## config.mk

```make
export PLATFORM = ihp-sg13g2
export DESIGN_NAME = hazard_sequencer_flat
export DESIGN_NICKNAME = d
export VERILOG_FILES = /design/src/rtl/hazard_sequencer_if.sv /design/src/rtl/hazard_sequencer.sv /design/src/flat_wrapper.sv
export SDC_FILE = /design/constraint.sdc
export NUM_CORES = 1
export LEC_CHECK = 0
export BUFFER_PORTS_ARGS = -buffer_cell sg13g2_buf_2
export CAP_MARGIN = 20
export CORE_ASPECT_RATIO = 0.5
export CORE_MARGIN = 20
export CORE_UTILIZATION = 55
export CTS_CLUSTER_DIAMETER = 200
export DETAILED_ROUTE_END_ITERATION = 6
export PLACE_DENSITY = 0.81
export SETUP_SLACK_MARGIN = 0.3
export SLEW_MARGIN = 15
export SYNTH_ARGS = -nofsm -noshare
export SYNTH_HDL_FRONTEND = slang
export SYNTH_SLANG_ARGS = --single-unit
export TNS_END_PERCENT = 20
```

## constraint.sdc

```tcl
create_clock -name clk -period 1.7 [get_ports clk]
set_input_delay 0.085 -clock clk [delete_from_list [all_inputs] [get_ports clk]]
set_output_delay 0.085 -clock clk [all_outputs]
set_load 0.005 [all_outputs]
```

## src/rtl/hazard_sequencer_if.sv

```systemverilog
// Sequencer bus: ID-stage instruction fields, EX branch outcome, and the
// pipeline control and statistics returned by the sequencer.
interface hazard_sequencer_if #(
  parameter int unsigned CNT_W = 16
);
  logic             start;
  logic             id_valid;
  logic [5:0]       id_opcode;
  logic [4:0]       id_rs;
  logic [4:0]       id_rt;
  logic             ex_branch_taken;
  logic             running;
  logic             pc_write;
  logic             ifid_write;
  logic             bubble_id;
  logic             flush_if;
  logic             flush_id;
  logic             flush_rr;
  logic [1:0]       pc_src;
  logic [CNT_W-1:0] stall_cnt;
  logic [CNT_W-1:0] flush_cnt;

  modport master (
    output start, id_valid, id_opcode, id_rs, id_rt, ex_branch_taken,
    input  running, pc_write, ifid_write, bubble_id,
           flush_if, flush_id, flush_rr, pc_src, stall_cnt, flush_cnt
  );

  modport slave (
    input  start, id_valid, id_opcode, id_rs, id_rt, ex_branch_taken,
    output running, pc_write, ifid_write, bubble_id,
           flush_if, flush_id, flush_rr, pc_src, stall_cnt, flush_cnt
  );
endinterface

```

## src/rtl/hazard_sequencer.sv

```systemverilog
// Pipeline sequencer for the 6-stage MIPS core: start gating, load-use
// stalls from a two-slot load scoreboard, jump/branch redirect and flush,
// and saturating stall/flush statistics.
module hazard_sequencer #(
  parameter int unsigned CNT_W = 16
) (
  input logic              clk,
  input logic              rst_n,
  hazard_sequencer_if.slave bus
);
  localparam int unsigned REG_W = 5;
  localparam int unsigned OP_W  = 6;

  localparam logic [OP_W-1:0] OP_R    = 6'b000000;
  localparam logic [OP_W-1:0] OP_LW   = 6'b100011;
  localparam logic [OP_W-1:0] OP_SW   = 6'b101011;
  localparam logic [OP_W-1:0] OP_BNE  = 6'b000101;
  localparam logic [OP_W-1:0] OP_XORI = 6'b001110;
  localparam logic [OP_W-1:0] OP_J    = 6'b000010;

  typedef enum logic {IDLE = 1'b0, RUN = 1'b1} state_t;

  state_t           state;
  logic             s1_v, s2_v;
  logic [REG_W-1:0] s1_r, s2_r;
  logic [CNT_W-1:0] stall_q, flush_q;

  logic use_rs, use_rt, hit_rs, hit_rt;
  logic run, branch, stall, jump, issue_lw;

  // Which source fields the ID opcode actually reads.
  always_comb begin
    use_rs = 1'b0;
    use_rt = 1'b0;
    case (bus.id_opcode)
      OP_R, OP_SW, OP_BNE: begin
        use_rs = 1'b1;
        use_rt = 1'b1;
      end
      OP_LW, OP_XORI: use_rs = 1'b1;
      default: ;
    endcase
  end

  // Register 0 is hard-wired, so it never creates a dependency.
  assign hit_rs = (bus.id_rs != '0) &&
                  ((s1_v && (s1_r == bus.id_rs)) || (s2_v && (s2_r == bus.id_rs)));
  assign hit_rt = (bus.id_rt != '0) &&
                  ((s1_v && (s1_r == bus.id_rt)) || (s2_v && (s2_r == bus.id_rt)));

  assign run      = (state == RUN);
  assign branch   = run && bus.ex_branch_taken;
  assign stall    = run && bus.id_valid && !branch &&
                    ((use_rs && hit_rs) || (use_rt && hit_rt));
  assign jump     = run && bus.id_valid && !branch && (bus.id_opcode == OP_J);
  assign issue_lw = run && bus.id_valid && !branch && !stall &&
                    (bus.id_opcode == OP_LW) && (bus.id_rt != '0);

  // Pipeline control; branch redirect outranks stall and jump.
  always_comb begin
    bus.pc_write   = 1'b0;
    bus.ifid_write = 1'b0;
    bus.bubble_id  = 1'b1;
    bus.flush_if   = 1'b0;
    bus.flush_id   = 1'b0;
    bus.flush_rr   = 1'b0;
    bus.pc_src     = 2'b00;
    if (run) begin
      bus.pc_write   = 1'b1;
      bus.ifid_write = 1'b1;
      bus.bubble_id  = 1'b0;
      if (branch) begin
        bus.pc_src   = 2'b10;
        bus.flush_if = 1'b1;
        bus.flush_id = 1'b1;
        bus.flush_rr = 1'b1;
      end else if (stall) begin
        bus.pc_write   = 1'b0;
        bus.ifid_write = 1'b0;
        bus.bubble_id  = 1'b1;
      end else if (jump) begin
        bus.pc_src   = 2'b01;
        bus.flush_if = 1'b1;
      end
    end
  end

  assign bus.running   = run;
  assign bus.stall_cnt = stall_q;
  assign bus.flush_cnt = flush_q;

  // FSM, scoreboard aging and saturating statistics.
  always_ff @(posedge clk) begin
    if (!rst_n) begin
      state   <= IDLE;
      s1_v    <= 1'b0;
      s1_r    <= '0;
      s2_v    <= 1'b0;
      s2_r    <= '0;
      stall_q <= '0;
      flush_q <= '0;
    end else begin
      if (state == IDLE && bus.start) begin
        state <= RUN;
      end
      if (!run || branch) begin
        s1_v <= 1'b0;
        s1_r <= '0;
        s2_v <= 1'b0;
        s2_r <= '0;
      end else begin
        s2_v <= s1_v;
        s2_r <= s1_r;
        s1_v <= issue_lw;
        s1_r <= issue_lw ? bus.id_rt : '0;
      end
      if (stall && (stall_q != '1)) begin
        stall_q <= stall_q + CNT_W'(1);
      end
      if (branch && (flush_q != '1)) begin
        flush_q <= flush_q + CNT_W'(1);
      end
    end
  end
endmodule

```

## src/flat_wrapper.sv

```systemverilog
// flat-port wrapper written by rule: the top's interface ports become plain ports
module hazard_sequencer_flat 
#(
  parameter int unsigned CNT_W = 16
)
  (clk, rst_n, bus_start, bus_id_valid, bus_id_opcode, bus_id_rs, bus_id_rt, bus_ex_branch_taken, bus_running, bus_pc_write, bus_ifid_write, bus_bubble_id, bus_flush_if, bus_flush_id, bus_flush_rr, bus_pc_src, bus_stall_cnt, bus_flush_cnt);
  hazard_sequencer_if #(.CNT_W(CNT_W)) bus_i ();
  input logic clk;
  input logic rst_n;
  input wire logic [$bits(bus_i.start)-1:0] bus_start;
  input wire logic [$bits(bus_i.id_valid)-1:0] bus_id_valid;
  input wire logic [$bits(bus_i.id_opcode)-1:0] bus_id_opcode;
  input wire logic [$bits(bus_i.id_rs)-1:0] bus_id_rs;
  input wire logic [$bits(bus_i.id_rt)-1:0] bus_id_rt;
  input wire logic [$bits(bus_i.ex_branch_taken)-1:0] bus_ex_branch_taken;
  output wire logic [$bits(bus_i.running)-1:0] bus_running;
  output wire logic [$bits(bus_i.pc_write)-1:0] bus_pc_write;
  output wire logic [$bits(bus_i.ifid_write)-1:0] bus_ifid_write;
  output wire logic [$bits(bus_i.bubble_id)-1:0] bus_bubble_id;
  output wire logic [$bits(bus_i.flush_if)-1:0] bus_flush_if;
  output wire logic [$bits(bus_i.flush_id)-1:0] bus_flush_id;
  output wire logic [$bits(bus_i.flush_rr)-1:0] bus_flush_rr;
  output wire logic [$bits(bus_i.pc_src)-1:0] bus_pc_src;
  output wire logic [$bits(bus_i.stall_cnt)-1:0] bus_stall_cnt;
  output wire logic [$bits(bus_i.flush_cnt)-1:0] bus_flush_cnt;
  assign bus_i.start = bus_start;
  assign bus_i.id_valid = bus_id_valid;
  assign bus_i.id_opcode = bus_id_opcode;
  assign bus_i.id_rs = bus_id_rs;
  assign bus_i.id_rt = bus_id_rt;
  assign bus_i.ex_branch_taken = bus_ex_branch_taken;
  assign bus_running = bus_i.running;
  assign bus_pc_write = bus_i.pc_write;
  assign bus_ifid_write = bus_i.ifid_write;
  assign bus_bubble_id = bus_i.bubble_id;
  assign bus_flush_if = bus_i.flush_if;
  assign bus_flush_id = bus_i.flush_id;
  assign bus_flush_rr = bus_i.flush_rr;
  assign bus_pc_src = bus_i.pc_src;
  assign bus_stall_cnt = bus_i.stall_cnt;
  assign bus_flush_cnt = bus_i.flush_cnt;
  hazard_sequencer #(.CNT_W(CNT_W)) u_core (.clk(clk), .rst_n(rst_n), .bus(bus_i));
endmodule
```

==> qor.csv, run 1 <==
metric,value,unit
DRT Pass-1 Iters,4,
fraction of layout instances using a drive strength above 1,0.2797,
ANT nets after route,0,
max-fanout violation count,0,
Clock Power Share,0.220,
Post-Synthesis Cell Area,0.004730,mm²
Critical Path Start Type,flop,
Slew headroom,0.8857,
Site Rows,16,
Yosys cell types,35,
Post-CTS Hold Fix Bufs,0,
Buf/Inv on CP,4,
area grow syn2layout,24.97,%
Worst Tran Pin Value,286.5,ps
initial antenna violation count,0,
critical path's top delay family,simple AND/OR/NAND/NOR gates,
core footprint,0.007896,mm²
Hold Path Class,in2reg,
TritonCTS buffer count,9,
Int Power,1.673,mW
Main synth FF type,dfrbpq_1,
"worst slack, placed",-17.66,ps
depth of the CTS H-tree,3,
drt total wl,9.562,mm
largest net degree at the start of global routing,9,
Worst Setup End Kind,output port,
min cycle time layout,1592,ps
Comb power frac,0.053,
final worst slack,108.1,ps
CP dominant cell by count,buf_2,
Peak Freq,0.6282,GHz
Final Cycle Share,0.9364,
Routed WL per cell,23.67,µm
clk_skew,5.560,ps
DR vias/cell,5.525,
max-cap viol count,0,
CTS tree,built,
latest clock arrival within the worst-skew pair,220,ps
slowest library cell on the worst path,dfrbpq_1,
switching power,0.3020,mW
Worst VDD drop,0.004407,V
clock-pin slew on the worst setup and hold paths,50,ps
die area,0.01807,mm²
final hold violations,0,
Power Density,334.1,mW/mm²
CP arrival,1510,ps
post-synthesis sequential area ratio,0.4661,
"slowest stage delay, CP",210,ps
Total GRT Usage,0.07316,
crit path cell chain,xor2_1 -> nor4_1 -> a22oi_1 -> nor4_2 -> o21ai_1 -> buf_1 -> buf_2 -> nand2_2 -> inv_2 -> buf_2,
worst path required time,1620,ps
Syn Inst Count,282,
first-pass GRT wire length,15.00,mm
leakage,155.0,nW
Port Buffers,61,
dpl hpwl,7.551,mm
DR vias,2232,
maximum buffer depth of the clock tree,2,
diode count,0,
Overflow after GRT,0,
die height,105.6,µm
vias in the first global route,2291,
RSZ-0062 raised after global routing,true,
sequential share of power,0.727,
"Max FO, Critical Path",3,
Sink Count,45,
final-stage net count,424,
"Slew Viols, Final",0,
Starting Density,0.5990,
First DRT Iteration DRCs,106,
DRC errors left,0,
io pins,62,
Synth Warn #,1,
Critical Setup Path Class,reg2out,
"Power, Total",1.975,mW
Final setup violation count,0,
status,finished clean,
fin cells,404,
"FF+latch count, synth",45,
Syn Area/Cell,16.77,µm²
placed cells,386,
Sw Share,0.1529,
clock root cell,buf_4,
Die Wd,171.2,µm
gp weighted congestion,0.5182,
tap cells,0,
-- worst reg2reg max path, stage by stage (launching register included) --
cell	delay, ps
dfrbpq_1	210
xor2_1	110
nor4_1	160
a22oi_1	130
nor4_2	190
o21ai_1	140
buf_4	150
buf_8	90
nor3_2	110
mux2_1	180
-- flip-flops by register name, indices dropped and copies added (netlist names) --
| name | flops |
|---|---|
| u_core.s1_v | 1 |
| u_core.bus.flush_cnt | 16 |
| u_core.bus.running | 1 |
| u_core.bus.stall_cnt | 16 |
| u_core.s1_r | 5 |
| u_core.s2_v | 1 |
| u_core.s2_r | 5 |
-- final timing paths --
kind,startpoint,to,slack (ps),depth (start not counted)
setup / recovery,u_core.s1_r[2],bus_ifid_write,110,10
hold / removal,bus_id_rt[4],u_core.s1_r[4],50,2
setup reg to reg,u_core.s1_r[2],u_core.bus.stall_cnt[4],110,9
hold reg to reg,u_core.s1_r[4],u_core.s2_r[4],300,1
-- power groups by stage --
stage               Combinational [mW]  Sequential, mW  Clock [mW]
floorplan                       0.0522            1.45           0
global placement                0.0958            1.45           0
detailed placement               0.100            1.45           0
CTS                              0.101            1.44       0.445
global route                     0.116            1.43       0.487
finish                           0.104            1.44       0.434
-- Yosys cell counts (5+ instances only) --
cell type	n	area (µm²)
nor3_2	5	81.65
mux2_1	11	199.6
o21ai_1	8	72.58
xor2_1	22	319.3
and2_1	24	217.7
a21oi_1	8	72.58
nor4_2	8	174.2
dfrbpq_1	45	2204
inv_1	17	92.53
nor2_1	38	275.8
nand2_1	15	108.9
nor2b_1	6	54.43
nand4_1	8	87.09
xnor2_1	11	159.7
nand3_1	8	72.58
nor4_1	11	119.8
buf_1	7	50.80
-- final cells by class --
| class | count | area, µm² |
|---|---|---|
| repair buffers | 77 | 727.6 |
| fillers | 349 | 1985 |
| inverters | 17 | 94.35 |
| tie cells | 45 | 326.6 |
| flip-flops and latches | 45 | 2221 |
| clock inverters | 3 | 16.33 |
| multi-input cells | 208 | 2395 |
| clock buffers | 9 | 130.6 |
-- layer usage --
layer   up-vias  track usage  routed length (µm)
Metal1     1185            -                   -
Metal2     1003       0.2070                5712
Metal3       44      0.09996                3676
Metal4        0            0                 172
Metal5        -            0                   0
-- cell usage in the layout, fill, tap and decap left out, types with 3 or more instances in the layout --
| master | n |
|---|---|
| a21oi_1 | 7 |
| and2_1 | 23 |
| and3_1 | 3 |
| buf_1 | 11 |
| buf_2 | 62 |
| buf_4 | 10 |
| buf_8 | 3 |
| dfrbpq_1 | 36 |
| dfrbpq_2 | 9 |
| inv_1 | 19 |
| mux2_1 | 11 |
| nand2_1 | 14 |
| nand3_1 | 8 |
| nand4_1 | 8 |
| nor2_1 | 36 |
| nor2_2 | 3 |
| nor2b_1 | 6 |
| nor3_2 | 6 |
| nor4_1 | 5 |
| nor4_2 | 14 |
| o21ai_1 | 8 |
| or2_1 | 3 |
| or3_1 | 3 |
| tiehi | 45 |
| xnor2_1 | 11 |
| xor2_1 | 22 |
-- per-stage QoR --
step	util	hold WS, ps	cell area, µm²	setup TNS [ps]
floorplan	-	171.5	5049	0
global placement	0.7043	270.3	5561	0
detailed placement	0.7043	283.7	5561	-17.66
CTS	0.7378	43.01	5826	0
global route	0.7486	34.24	5911	-5.648
finish	0.7486	50.21	5911	0
-- kinds of logic (layout without fill, tap and decap cells) --
| logic type | count (synthesis) | after routing | share of synthesized area |
|---|---|---|---|
| DFF | 45 | 45 | 0.4661 |
| buffers and inverters | 28 | 106 | 0.04526 |
| xor gates and xnor gates | 33 | 33 | 0.1013 |
| and+or+nand+nor | 143 | 143 | 0.2996 |
| other | 1 | 45 | 0.001534 |
| AOI/OAI and AO/OA | 21 | 21 | 0.04410 |
| muxes | 11 | 11 | 0.04219 |
-- timing repair --
item,in CTS,in global routing
setup endpoints to repair,20,34
cloned,0,0
gates resized for setup,13,16
endpoints found under the hold margin,0,0
pin swaps,8,31
setup buffers,6,0
No activity file was read; power rests on OpenSTA's default activity.
==> run 2, diff against run 1 <==
--- a/config.mk
+++ b/config.mk
@@ -5,6 +5,7 @@
 export SDC_FILE = /design/constraint.sdc
 export NUM_CORES = 1
 export LEC_CHECK = 0
+export ABC_AREA = 1
 export BUFFER_PORTS_ARGS = -buffer_cell sg13g2_buf_2
 export CAP_MARGIN = 20
 export CORE_ASPECT_RATIO = 0.5
==> run 2 against run 1 <==
Compared with the run above: worst setup slack got worse by 46 ps; hold slack got worse by 26 ps; clock skew increased by 1.5 ps; flip-flop and latch count unchanged; via count increased by 23%; non-clock buffer count increased by 50; routed wire length increased by 11%; sequential share of layout area decreased by 2.9 points.
==> qor.csv, run 2 <==
metric,value,unit
largest family of logic cells by synthesized area,simple AND/OR/NAND/NOR gates,
largest net degree at the start of global routing,9,
Synth Warn #,1,
Sink Count,45,
CP dominant cell by count,buf_1,
crit path cell chain,nand2_2 -> nor3_2 -> nand4_1 -> nor3_2 -> nand3_1 -> buf_1 -> buf_1 -> buf_1 -> buf_1 -> nor2_2 -> xnor2_1 -> nand3_1 -> a21oi_1,
post-synth top area share,0.4608,
Worst Setup End Kind,flop,
Syn Area/Cell,14.03,µm²
critical path's top delay family,simple AND/OR/NAND/NOR gates,
die area,0.01821,mm²
RSZ-0062 raised after global routing,true,
Main synth FF type,dfrbpq_1,
most instantiated cells after synthesis,"58 x nand2_1, 46 x inv_1, 45 x dfrbpq_1",
Final Cycle Share,0.9633,
final-stage net count,533,
Metal2 Resource Use GR,0.2230,
Buf/Inv on CP,4,
ANT nets after route,0,
max-fanout violation count,0,
status,finished clean,
Overflow after GRT,0,
final hold violations,0,
clock-pin slew on the worst setup and hold paths,50,ps
area grow syn2layout,33.52,%
drt total wl,10.60,mm
diode count,0,
"Max FO, Critical Path",3,
post-synthesis compound-gate area fraction,0.08532,
Syn Inst Count,341,
DRT Pass-1 Iters,4,
Synth area leader,dfrbpq_1,
"FF+latch count, synth",45,
largest cells by area after synthesis,"dfrbpq_1 46%, nand2_1 8.8%, a21oi_1 6.6%",
"slowest stage delay, CP",200,ps
fraction of layout instances using a drive strength above 1,0.2611,
"commonest non-fill, non-tap cell in the layout",buf_2,
"Power, Total",2.034,mW
Hold Path Class,in2reg,
Starting Density,0.6015,
Yosys cell types,25,
TritonCTS buffer count,9,
Routed WL per cell,20.51,µm
Total GRT Usage,0.07630,
Site Rows,16,
Post-Synthesis Cell Area,0.004785,mm²
final worst slack,62.43,ps
vias in the first global route,2551,
Metal4 Track Usage GR,0,
DR vias/cell,5.321,
Peak Freq,0.6107,GHz
Critical Setup Path Class,reg2reg,
Die Wd,171.9,µm
Slew headroom,0.8986,
Final setup violation count,0,
Critical Path Start Type,flop,
depth of the CTS H-tree,3,
simple-gate area share of the yosys netlist,0.3034,
initial antenna violation count,0,
"Most Used Layer, Global Route",Metal2,
leakage,137.5,nW
tap cells,0,
worst path required time,1810,ps
first-pass GRT wire length,15.90,mm
GR Util Metal3,0.09876,
top-count cell post-synth,nand2_1,
Worst VDD drop,0.002909,V
io pins,62,
"Slew Viols, Final",0,
clock root cell,buf_4,
Worst Tran Pin Value,254.3,ps
CTS tree,built,
fraction of synthesized area in multiplexers,0,
Layout Utilization,0.8031,
slowest library cell on the worst path,dfrbpq_2,
xor and xnor area share after synthesis,0.06371,
gp weighted congestion,0.5114,
post-synthesis sequential area ratio,0.4608,
maximum buffer depth of the clock tree,2,
worst hold slack,23.92,ps
die height,106.0,µm
most frequent cells in the layout,"73 x buf_2, 54 x buf_1, 46 x inv_1",
DR vias,2751,
max-cap viol count,0,
dpl hpwl,7.505,mm
Port Buffers,61,
Power Density,318.3,mW/mm²
clk_skew,7.032,ps
"worst slack, placed",-0.1470,ps
min cycle time layout,1638,ps
latest clock arrival within the worst-skew pair,230,ps
First DRT Iteration DRCs,232,
CP arrival,1750,ps
core footprint,0.007954,mm²
DRC errors left,0,
run 2: cell count changes after synthesis, moves of 5 or more:
cell     change
a21oi_1     +27
nand3_1     +17
nor4_2       -8
nand2_1     +43
xnor2_1      +5
and2_1      -21
inv_1       +29
mux2_1      -11
nor2b_1      +9
nor4_1       -7
xor2_1      -17
run 2: layout make-up:
class / instances / area, µm²
tie: 45 / 326.6
fill: 322 / 1566
sequential: 45 / 2217
clock inverter: 3 / 16.33
timing repair buffer: 127 / 1119
multi-input combinational: 236 / 2275
inverter: 48 / 274.0
clock buffer: 13 / 159.7
run 2: metrics by stage:
step                instances  instance area (µm²)  TNS (ps)
floorplan                 385                 5113         0
global placement          454                 5661         0
detailed placement        454                 5661   -0.1470
CTS                       499                 6105         0
global route              517                 6389    -268.0
finish                    517                 6389         0
run 2: path summary, 6_finish.rpt:
check | startpoint | to | slack [ps] | cells past startpoint
max | u_core.bus.stall_cnt[0] | u_core.bus.stall_cnt[12] | 60 | 13
min | bus_start | u_core.bus.running | 20 | 3
max reg2reg | u_core.bus.stall_cnt[0] | u_core.bus.stall_cnt[12] | 60 | 13
min reg2reg | u_core.s1_r[4] | u_core.s2_r[4] | 310 | 1
run 2: what timing repair did:
action,in CTS,in global routing
pin swaps,11,17
hold buffers,0,0
endpoints found under the setup margin,33,37
resized for setup,18,36
endpoints found under the hold margin,0,0
setup buffers,29,18
run 2: report_power, final:
part	total, mW	switching [mW]	internal (mW)
Sequential	1.44	0.00334	1.44
Combinational	0.123	0.0746	0.0481
Clock	0.471	0.244	0.226
Total	2.03	0.322	1.71
run 2: cell families (layout without fill, tap and decap cells):
logic type | after synthesis | in the layout
flip-flops | 45 | 45
AO/OA/AOI/OAI | 45 | 45
other | 1 | 45
AND/OR/NAND/NOR | 170 | 170
XOR/XNOR | 21 | 21
buffers and inverters | 59 | 191
run 2: tightest hold or removal path: cells and delay by family:
kind | cells | cell delay (ps)
buffers and inverters | 2 | 90
AOI/OAI and AO/OA | 1 | 50
run 2: routing by layer:
layer   wire length, µm  vias to the layer above
Metal1                -                     1429
Metal2             5985                     1177
Metal3             3919                      145
Metal4              699                        0
Metal5                0                        -
==> run 3, diff against run 2 <==
--- a/config.mk
+++ b/config.mk
@@ -10,10 +10,11 @@
 export CAP_MARGIN = 20
 export CORE_ASPECT_RATIO = 0.5
 export CORE_MARGIN = 20
-export CORE_UTILIZATION = 55
+export CORE_UTILIZATION = 57
+export CTS_BUF_LIST = sg13g2_buf_8
 export CTS_CLUSTER_DIAMETER = 200
 export DETAILED_ROUTE_END_ITERATION = 6
-export PLACE_DENSITY = 0.81
+export PLACE_DENSITY = 0.89
 export SETUP_SLACK_MARGIN = 0.3
 export SLEW_MARGIN = 15
 export SYNTH_ARGS = -nofsm -noshare
==> run 3 against run 2 <==
Compared with the run above: via count is 4.1% lower; largest power group unchanged; critical endpoint is now u_core.bus.stall_cnt[0]; sequential share of layout area is 0.45 points higher; clock skew is 3.0 ps lower.
==> qor.csv, run 3 (synthesis results as in run 2) <==
metric,value,unit
status,finished clean,
Register-to-Register Path Depth,11,
Routed WL per cell,20.55,µm
Post-CTS Hold Fix Bufs,0,
core footprint,0.007809,mm²
min cycle time layout,1607,ps
max-fanout violation count,0,
latest clock arrival within the worst-skew pair,170,ps
vias in the first global route,2519,
clock-pin slew on the worst setup and hold paths,30,ps
Critical Path Start Type,flop,
Power Density,354.8,mW/mm²
worst flop-to-flop path startpoint,u_core.bus.stall_cnt[2],
worst hold endpoint,u_core.s1_v,
"Slew Viols, Final",0,
switching power,0.3485,mW
most frequent cells in the layout,"64 x buf_2, 49 x inv_1, 45 x tiehi",
largest net degree at the start of global routing,9,
dpl hpwl,7.864,mm
Reg2Reg Setup Slack,90,ps
DRC errors left,0,
"Max FO, Critical Path",8,
"commonest non-fill, non-tap cell in the layout",buf_2,
drt total wl,10.27,mm
Starting Density,0.6127,
fraction of layout instances using a drive strength above 1,0.2480,
die height,104.8,µm
Worst Tran Pin Value,246.4,ps
Comb power frac,0.054,
tap cells,0,
ANT nets after route,0,
fin cells,500,
Final Cycle Share,0.9450,
initial antenna violation count,0,
Sw Share,0.1556,
area grow syn2layout,31.93,%
DRT Pass-1 Iters,4,
CTS tree,built,
io pins,62,
Worst VDD drop,0.006008,V
depth of the CTS H-tree,3,
Hold Path Class,in2reg,
final hold violations,0,
Worst Setup End Kind,flop,
clock root cell,buf_8,
Int Power,1.891,mW
final-stage net count,517,
DR vias/cell,5.274,
worst path required time,1760,ps
First DRT Iteration DRCs,140,
RSZ-0062 raised after global routing,true,
Port Buffers,61,
die area,0.01777,mm²
diode count,0,
placed cells,456,
TritonCTS buffer count,9,
maximum buffer depth of the clock tree,2,
Sink Count,45,
first-pass GRT wire length,15.89,mm
Site Rows,16,
max-cap viol count,0,
Worst R2R End,u_core.bus.stall_cnt[0],
gp weighted congestion,0.5244,
leakage,131.3,nW
Clock Power Share,0.300,
Critical Setup Path Class,reg2reg,
clk_skew,4.061,ps
hold path depth,3,
Die Wd,169.6,µm
Peak Freq,0.6225,GHz
Overflow after GRT,0,
Total GRT Usage,0.07812,
CP arrival,1660,ps
HP Start,bus_id_valid,
Slew headroom,0.9017,
sequential share of power,0.646,
"Power, Total",2.240,mW
DR vias,2637,
Final setup violation count,0,
## run 3: through the flow
step / utilization / area [µm²] / setup slack (ps) / hold slack (ps) / TNS (ps)
finish: 0.8083 / 6312 / 93.48 / 100.1 / 0
global route: 0.8083 / 6312 / -8.504 / 97.52 / -8.504
CTS: 0.7855 / 6134 / 142.8 / 91.84 / 0
detailed placement: 0.7282 / 5686 / -65.84 / 278.2 / -96.63
global placement: 0.7282 / 5686 / 72.18 / 258.3 / 0
floorplan: - / 5113 / 209.7 / 170.6 / 0
## run 3: cell type report
class / count / area (µm²)
multi-input cells: 236 / 2252
tie cells: 45 / 326.6
flip-flops and latches: 45 / 2219
inverters: 48 / 277.6
fillers: 332 / 1497
clock buffers: 9 / 212.3
repair buffers: 111 / 992.5
clock inverters: 6 / 32.66
## run 3: worst max path at each step
stage	startpoint	to	slack [ps]	cells past startpoint
floorplan	u_core.bus.stall_cnt[1]	u_core.bus.stall_cnt[0]	210	12
global placement	u_core.bus.stall_cnt[1]	u_core.bus.stall_cnt[6]	70	11
detailed placement	u_core.bus.stall_cnt[1]	u_core.bus.stall_cnt[6]	-70	11
CTS	u_core.bus.flush_cnt[0]	u_core.bus.flush_cnt[7]	140	12
global route	u_core.bus.stall_cnt[1]	u_core.bus.stall_cnt[14]	-9	11
finish	u_core.bus.stall_cnt[2]	u_core.bus.stall_cnt[0]	90	11
## run 3: layer usage
| metal | vias to the layer above | track usage | wire length [µm] |
|---|---|---|---|
| Metal1 | 1396 | - | - |
| Metal2 | 1124 | 0.2300 | 6046 |
| Metal3 | 117 | 0.09768 | 3574 |
| Metal4 | 0 | 0.003701 | 652 |
| Metal5 | - | 0 | 0 |
## run 3: repair_timing
action,4_1_cts,5_1_grt
gates resized for setup,18,23
setup endpoints to repair,30,35
pin swaps,9,15
setup buffers,18,11
## run 3: critical path: stages, from the launching register on
cell      delay (ps)
dfrbpq_2         200
inv_4             40
nor3_2           120
nand4_1          170
nor3_2           150
nand3_1          140
nor3_2           100
nand3_1          140
buf_2            140
nand2_2          110
buf_1            110
a21oi_2           60
## run 3: power groups by stage
stage / clock network, mW / registers, mW / logic (mW)
after global routing: 0.724 / 1.45 / 0.136
final: 0.671 / 1.45 / 0.121
after CTS: 0.690 / 1.45 / 0.113
after detailed placement: 0 / 1.46 / 0.110
after floorplan: 0 / 1.46 / 0.0609
after global placement: 0 / 1.46 / 0.105
